--- src/rtl/riscv_muldiv_unit_if.sv ---
`default_nettype none
// ============================================================================
// Module      : riscv_muldiv_unit_if
// Description : Request/response bundle between the execute stage and the
//               iterative multiply/divide unit.
// Revision    : 1.0 - initial release
// ============================================================================
interface riscv_muldiv_unit_if #(
    parameter int XLEN = 32
);
    logic            start;
    logic            flush;
    logic [2:0]      funct3;
    logic [XLEN-1:0] op_a;
    logic [XLEN-1:0] op_b;
    logic            busy;
    logic            done;
    logic [XLEN-1:0] result;

    // Pipeline side: issues operations and watches for completion
    modport master (
        output start, flush, funct3, op_a, op_b,
        input  busy, done, result
    );

    // Execution unit side
    modport slave (
        input  start, flush, funct3, op_a, op_b,
        output busy, done, result
    );
endinterface
`default_nettype wire

--- src/rtl/riscv_muldiv_unit.sv ---
`default_nettype none
// ============================================================================
// Module      : riscv_muldiv_unit
// Description : Iterative RV32M/RV64M multiply/divide unit. Shift-add
//               multiply and restoring divide, one bit per cycle, with
//               sign fix-up, divide-by-zero / overflow fast paths and flush.
// Revision    : 1.0 - initial release
// ============================================================================
module riscv_muldiv_unit #(
    parameter int XLEN = 32
) (
    input  wire logic          clk,
    input  wire logic          rst_n,
    riscv_muldiv_unit_if.slave bus
);
    localparam int CW = $clog2(XLEN) + 1;

    localparam logic [1:0] S_IDLE = 2'd0;
    localparam logic [1:0] S_CALC = 2'd1;
    localparam logic [1:0] S_FIX  = 2'd2;
    localparam logic [1:0] S_DONE = 2'd3;

    logic [1:0]        state;
    logic [1:0]        state_nxt;
    logic [CW-1:0]     cnt;
    logic [2:0]        op;
    logic [XLEN-1:0]   opnd;        // multiplicand or divisor magnitude
    logic [2*XLEN-1:0] acc;         // {hi, lo}: product, or {remainder, dividend/quotient}
    logic              neg_res;     // product / quotient must be negated
    logic              neg_rem;     // remainder must be negated
    logic [XLEN-1:0]   result_q;

    logic              accept;
    logic              signed_a;
    logic              signed_b;
    logic              sign_a;
    logic              sign_b;
    logic [XLEN-1:0]   mag_a;
    logic [XLEN-1:0]   mag_b;
    logic              div_zero;
    logic              div_ovf;
    logic              fast;
    logic [XLEN-1:0]   fast_result;
    logic [XLEN:0]     mul_sum;
    logic [2*XLEN-1:0] mul_next;
    logic [XLEN:0]     div_shift;
    logic [XLEN:0]     div_diff;
    logic [2*XLEN-1:0] div_next;
    logic [2*XLEN-1:0] prod_fix;
    logic [XLEN-1:0]   quo_fix;
    logic [XLEN-1:0]   rem_fix;
    logic [XLEN-1:0]   fix_result;

    // Operand decode: signedness, magnitudes and fast-path detection
    always_comb begin
        accept   = bus.start && (state == S_IDLE || state == S_DONE);
        signed_a = 1'b0;
        signed_b = 1'b0;
        case (bus.funct3)
            3'b000, 3'b001, 3'b100, 3'b110: begin
                signed_a = 1'b1;
                signed_b = 1'b1;
            end
            3'b010: signed_a = 1'b1;
            default: ;
        endcase
        sign_a   = signed_a & bus.op_a[XLEN-1];
        sign_b   = signed_b & bus.op_b[XLEN-1];
        mag_a    = sign_a ? (~bus.op_a + 1'b1) : bus.op_a;
        mag_b    = sign_b ? (~bus.op_b + 1'b1) : bus.op_b;
        div_zero = bus.funct3[2] && (bus.op_b == '0);
        div_ovf  = bus.funct3[2] && !bus.funct3[0]
                   && (bus.op_a == {1'b1, {(XLEN-1){1'b0}}})
                   && (bus.op_b == '1);
        fast     = div_zero || div_ovf;
        if (div_zero)
            fast_result = bus.funct3[1] ? bus.op_a : '1;
        else
            fast_result = bus.funct3[1] ? '0 : bus.op_a;
    end

    // One iteration of shift-add multiply and restoring divide
    always_comb begin
        mul_sum   = {1'b0, acc[2*XLEN-1:XLEN]} + (acc[0] ? {1'b0, opnd} : '0);
        mul_next  = {mul_sum, acc[XLEN-1:1]};
        div_shift = {acc[2*XLEN-1:XLEN], acc[XLEN-1]};
        div_diff  = div_shift - {1'b0, opnd};
        if (!div_diff[XLEN])
            div_next = {div_diff[XLEN-1:0], acc[XLEN-2:0], 1'b1};
        else
            div_next = {div_shift[XLEN-1:0], acc[XLEN-2:0], 1'b0};
    end

    // Sign fix-up and result selection from the raw unsigned result
    always_comb begin
        prod_fix = neg_res ? (~acc + 1'b1) : acc;
        quo_fix  = neg_res ? (~acc[XLEN-1:0] + 1'b1) : acc[XLEN-1:0];
        rem_fix  = neg_rem ? (~acc[2*XLEN-1:XLEN] + 1'b1) : acc[2*XLEN-1:XLEN];
        if (op[2])
            fix_result = op[1] ? rem_fix : quo_fix;
        else if (op[1:0] == 2'b00)
            fix_result = prod_fix[XLEN-1:0];
        else
            fix_result = prod_fix[2*XLEN-1:XLEN];
    end

    // State register
    always_ff @(posedge clk or negedge rst_n) begin
        if (!rst_n)
            state <= S_IDLE;
        else
            state <= state_nxt;
    end

    // Next-state logic; flush overrides everything including a new start
    always_comb begin
        state_nxt = state;
        if (bus.flush) begin
            state_nxt = S_IDLE;
        end else begin
            case (state)
                S_IDLE: if (bus.start) state_nxt = fast ? S_DONE : S_CALC;
                S_CALC: if (cnt == CW'(1)) state_nxt = S_FIX;
                S_FIX:  state_nxt = S_DONE;
                S_DONE: state_nxt = bus.start ? (fast ? S_DONE : S_CALC) : S_IDLE;
                default: state_nxt = S_IDLE;
            endcase
        end
    end

    // Status outputs decoded from state
    always_comb begin
        bus.busy = (state == S_CALC) || (state == S_FIX);
        bus.done = (state == S_DONE);
    end

    assign bus.result = result_q;

    // Datapath: latch operands on accept, iterate in CALC, commit in FIX
    always_ff @(posedge clk or negedge rst_n) begin
        if (!rst_n) begin
            cnt      <= '0;
            op       <= '0;
            opnd     <= '0;
            acc      <= '0;
            neg_res  <= 1'b0;
            neg_rem  <= 1'b0;
            result_q <= '0;
        end else if (!bus.flush) begin
            if (accept) begin
                op      <= bus.funct3;
                neg_res <= sign_a ^ sign_b;
                neg_rem <= sign_a;
                opnd    <= bus.funct3[2] ? mag_b : mag_a;
                acc     <= {{XLEN{1'b0}}, (bus.funct3[2] ? mag_a : mag_b)};
                cnt     <= CW'(XLEN);
                if (fast)
                    result_q <= fast_result;
            end else if (state == S_CALC) begin
                acc <= op[2] ? div_next : mul_next;
                cnt <= cnt - 1'b1;
            end else if (state == S_FIX) begin
                result_q <= fix_result;
            end
        end
    end
endmodule
`default_nettype wire

--- src/flat_wrapper.sv ---
// flat-port wrapper written by rule: the top's interface ports become plain ports
module riscv_muldiv_unit_flat 
#(
    parameter int XLEN = 32
)
  (clk, rst_n, bus_start, bus_flush, bus_funct3, bus_op_a, bus_op_b, bus_busy, bus_done, bus_result);
  riscv_muldiv_unit_if #(.XLEN(XLEN)) bus_i ();
  input  wire logic clk;
  input  wire logic rst_n;
  input wire logic [$bits(bus_i.start)-1:0] bus_start;
  input wire logic [$bits(bus_i.flush)-1:0] bus_flush;
  input wire logic [$bits(bus_i.funct3)-1:0] bus_funct3;
  input wire logic [$bits(bus_i.op_a)-1:0] bus_op_a;
  input wire logic [$bits(bus_i.op_b)-1:0] bus_op_b;
  output wire logic [$bits(bus_i.busy)-1:0] bus_busy;
  output wire logic [$bits(bus_i.done)-1:0] bus_done;
  output wire logic [$bits(bus_i.result)-1:0] bus_result;
  assign bus_i.start = bus_start;
  assign bus_i.flush = bus_flush;
  assign bus_i.funct3 = bus_funct3;
  assign bus_i.op_a = bus_op_a;
  assign bus_i.op_b = bus_op_b;
  assign bus_busy = bus_i.busy;
  assign bus_done = bus_i.done;
  assign bus_result = bus_i.result;
  riscv_muldiv_unit #(.XLEN(XLEN)) u_core (.clk(clk), .rst_n(rst_n), .bus(bus_i));
endmodule
--- config.mk ---
export PLATFORM = asap7
export DESIGN_NAME = riscv_muldiv_unit_flat
export DESIGN_NICKNAME = d
export VERILOG_FILES = /design/src/rtl/riscv_muldiv_unit_if.sv /design/src/rtl/riscv_muldiv_unit.sv /design/src/flat_wrapper.sv
export SDC_FILE = /design/constraint.sdc
export NUM_CORES = 1
export LEC_CHECK = 0
export ABC_AREA = 1
export BUFFER_PORTS_ARGS = -buffer_cell BUFx2_ASAP7_75t_R
export CORE_UTILIZATION = 35
export CORNER = BC
export CTS_CLUSTER_SIZE = 24
export DETAILED_ROUTE_END_ITERATION = 6
export PLACE_DENSITY_LB_ADDON = 0.15
export SYNTH_ARGS = -nofsm -noshare
export SYNTH_HDL_FRONTEND = slang
export SYNTH_SLANG_ARGS = --single-unit
--- constraint.sdc ---
# times in ps, capacitances in fF
create_clock -name clk -period 610 [get_ports clk]
set_input_delay 30.5 -clock clk [delete_from_list [all_inputs] [get_ports clk]]
set_output_delay 30.5 -clock clk [all_outputs]
set_load 0.5 [all_outputs]
==> qor.csv <==
metric;value;unit
xor_xnor_cell_area_share_of_the_yosys_netlist;8.88;%
path_cells;INVx1, NOR2x1, FAx1, INVx1, NOR2x1, OAI21x1, OAI21x1, NAND2x1, AOI21x1, OAI21x1, NAND2x1, BUFx3, NAND2x1, AOI21x1, OAI21x1, NAND2x1;
start_util;35.3;%
cts_buffers;17;
syn_inst;3030;
cp_slowest_stage_delay;71;ps
synth-warning-count;1;
measured_slew_at_the_worst_slew_check_pin;285;ps
tritoncts_num_sinks;141;
fin_worst_skew;18.7;ps
whs_path_depth;4;
clock_tree_buffer_depth;2;
dp_hpwl;9.05;mm
postSynth.topFlopCell;DFFASRHQNx1;
synth.area.top_cells;DFFASRHQNx1, NAND2x1, OAI21x1, AOI21x1, NOR2x1;
clk-insertion-delay-late;76;ps
cts-htree-levels;4;
grt_max_degree;76;
final_hold_violation_count;0;
timing_max_transition_violations_final;0;
floorplan.die.width;32.7;um
drt_wl_total;11.1;mm
die_span_in_y;32.7;um
stdcell_area;352;um2
seq_area_frac_synth;16.2;%
timing.critical_path.to_type;flop;
drt_first_pass_iters;4;
worstPathArrival;466;ps
yosysTopAreaCell;DFFASRHQNx1;
share_of_cells_above_drive_strength_1;22.2;%
num_vias;27400;
setup.worst_path.class;reg2reg;
drc_errors;0;
final_min_period_over_clock_period;68.4;%
postCtsSetupRepairBufs;0;
design.core.area;936;um2
avgSynthCellArea;0.109;um2
fin_setup_tns;0;ps
cts.reportedPaths.clkPinSlew;12;ps
dpl_cell_area;341;um2
globalRouteOverflowTotal;0;
seqCellArea;53.5;um2
ff2ff_path_depth;16;
synth-compound-area-share;32.1;%
num-nets-final;3260;
layout.filler_cells;4765;
hp-class;in2reg;
drt_iter0_drc;391;
cap_viol_max_count;0;
final_core_area_utilization;37.7;%
hold_ws;2.06;ps
cpMaxStageDelayCell;NAND2x1;
number_of_global_route_vias_before_repair;23800;
max_freq;2400;MHz
cts.root.buffer_cell;BUFx8;
placement.io_buffers;104;
power_density;17900;nW/um2
yosys.area_share.simple;32.7;%
ctsHoldBuffers;32;
synthToLayoutAreaGrowth;6.69;%
power_leakage;209;nW
viasPerCell;7.88;
num_io_pins;105;
multi_input_area;245;um2
tritoncts_clock_tree;done;
yosysTopAreaCellShare;16.2;%
timing.max_slew.rel_slack;11.1;%
core.rowCount;113;
synthDistinctLibCells;42;
critPathRequiredTime;658;ps
setup_viol;0;
post_synth_fa_ha_maj_area_fraction;0.282;%
drt.antenna.violating_nets;0;
vdd.ir_drop.worst;0.00508;V
globalRouteTotalUtil;12.2;%
status;finished, final reports clean;
final.setup.worst_slack;193;ps
synth-seq-cells;141;
synthesis.area;330;um2
wl_per_cell;3.18;um
worst_setup_path_start_kind;flop;
share_of_flip_flops_with_an_asynchronous_set_or_reset_after_synthesis;100;%
critical_path.max_fanout;20;
global_route_wire_length_before_repair;15.6;mm
pre_cts_slack;205;ps
postCtsResizedCells;0;
antenna_cells_inserted;0;
die_area;1070;um2
finalWorstPathRequiredPeriod;417;ps
grt_setup_unrepaired;no;
main_combinational_cell_family_by_area_after_synthesis;simple AND/OR/NAND/NOR gates;
place.gp.congestion;0.632;
[cells by family after synthesis]
logic type	count (synthesis)
simple gates	1158
compound gates	968
buf+inv	573
xor+xnor	183
flops	141
fa+ha+maj	6
other cells	1
[worst max-delay path, delay by kind of cell (launching register included)]
family,cells,cell delay (ps)
buf+inv,3,86
flops,1,56
compound gates,6,75
simple gates,6,139
fa+ha+maj,1,27
[per-layer routing]
metal / track usage [%] / vias up / share of wire, % / wire (um)
M7: 0 / - / 0 / 0
M6: 0.150 / 0 / 0.14 / 15
M5: 1.99 / 4 / 1.8 / 204
M4: 3.12 / 137 / 8.5 / 945
M3: 25.1 / 1637 / 49 / 5450
M2: 28.9 / 15700 / 40 / 4460
M1: - / 9979 / - / -
[sequential cells by signal, indices dropped and copies added (netlist names)]
signal             flops
u_core.state           2
u_core.acc            64
u_core.neg_res         1
u_core.cnt             6
u_core.bus.result     32
u_core.op              3
u_core.opnd           32
u_core.neg_rem         1
[layout make-up]
class,instances,share of cell area [%]
Multi-Input combinational cell,2315,69.4
Sequential cell,141,15.2
Inverter,399,5.11
Timing Repair Buffer,172,3.74
Tap cell,283,2.34
Tie cell,141,1.75
Clock buffer,18,1.57
Clock inverter,14,0.914
[through the flow]
step	cells	power [mW]
detailed placement	3411	5.71
global route	3483	6.47
CTS	3475	6.23
floorplan	3170	5.06
finish	3483	6.30
global placement	3411	5.72
[layout by cell type (no fill, tap or decap), types with 3 or more instances in the layout]
| master | count |
|---|---|
| MAJx2 | 4 |
| XNOR2x2 | 33 |
| BUFx2 | 143 |
| BUFx16f | 16 |
| AND2x2 | 127 |
| NOR3x1 | 16 |
| AO22x1 | 3 |
| AND3x1 | 92 |
| OAI21x1 | 285 |
| INVx3 | 4 |
| TIEHIx1 | 141 |
| OR2x2 | 8 |
| CKINVDCx6p67 | 3 |
| AOI21x1 | 259 |
| XOR2x2 | 150 |
| INVx1 | 379 |
| INVx2 | 10 |
| AO21x1 | 225 |
| NOR2x1 | 336 |
| NOR2x2 | 11 |
| AOI22x1 | 19 |
| BUFx6f | 4 |
| INVx4 | 6 |
| AND4x1 | 19 |
| AOI211x1 | 8 |
| NAND3x1 | 54 |
| CKINVDCx8 | 3 |
| DFFASRHQNx1 | 141 |
| INVx5 | 6 |
| NAND2x1 | 469 |
| NAND2x2 | 8 |
| OR4x1 | 6 |
| OA211x2 | 10 |
| OA21x2 | 134 |
| OAI22x1 | 5 |
| AO221x1 | 19 |
| BUFx3 | 25 |
| OR3x1 | 9 |
[final timing paths]
check | slack [ps] | start | end
setup reg to reg | 193 | u_core.acc[31]$_DFFE_PN0P_ | u_core.acc[61]$_DFFE_PN0P_
max in group asynchronous | 499 | rst_n | u_core.acc[30]$_DFFE_PN0P_
hold / removal | 2 | bus_op_b[3] | u_core.acc[3]$_DFFE_PN0P_
setup / recovery | 193 | u_core.acc[31]$_DFFE_PN0P_ | u_core.acc[61]$_DFFE_PN0P_
min in group asynchronous | 2 | rst_n | u_core.acc[2]$_DFFE_PN0P_
hold reg to reg | 48 | u_core.bus.result[27]$_DFFE_PN0P_ | u_core.bus.result[27]$_DFFE_PN0P_
[where the power goes]
part,leakage [nW],internal (mW),switching (mW)
registers,15.9,0.559,0.316
clock network,6.99,0.287,0.215
logic,186,1.99,2.93
[cells in the mapped netlist (10+ instances only)]
cell type,count
BUFx3,13
AND2x2,127
AND3x1,92
NAND2x1,469
AND4x1,19
BUFx2,139
AOI22x1,19
OA211x2,10
NAND3x1,54
XOR2x2,150
OAI21x1,285
BUFx6f,16
OA21x2,134
XNOR2x2,33
NOR2x2,10
INVx1,380
DFFASRHQNx1,141
NOR2x1,337
AO21x1,225
AO221x1,19
NOR3x1,16
AOI21x1,259
(Power assumes the default switching activity.)
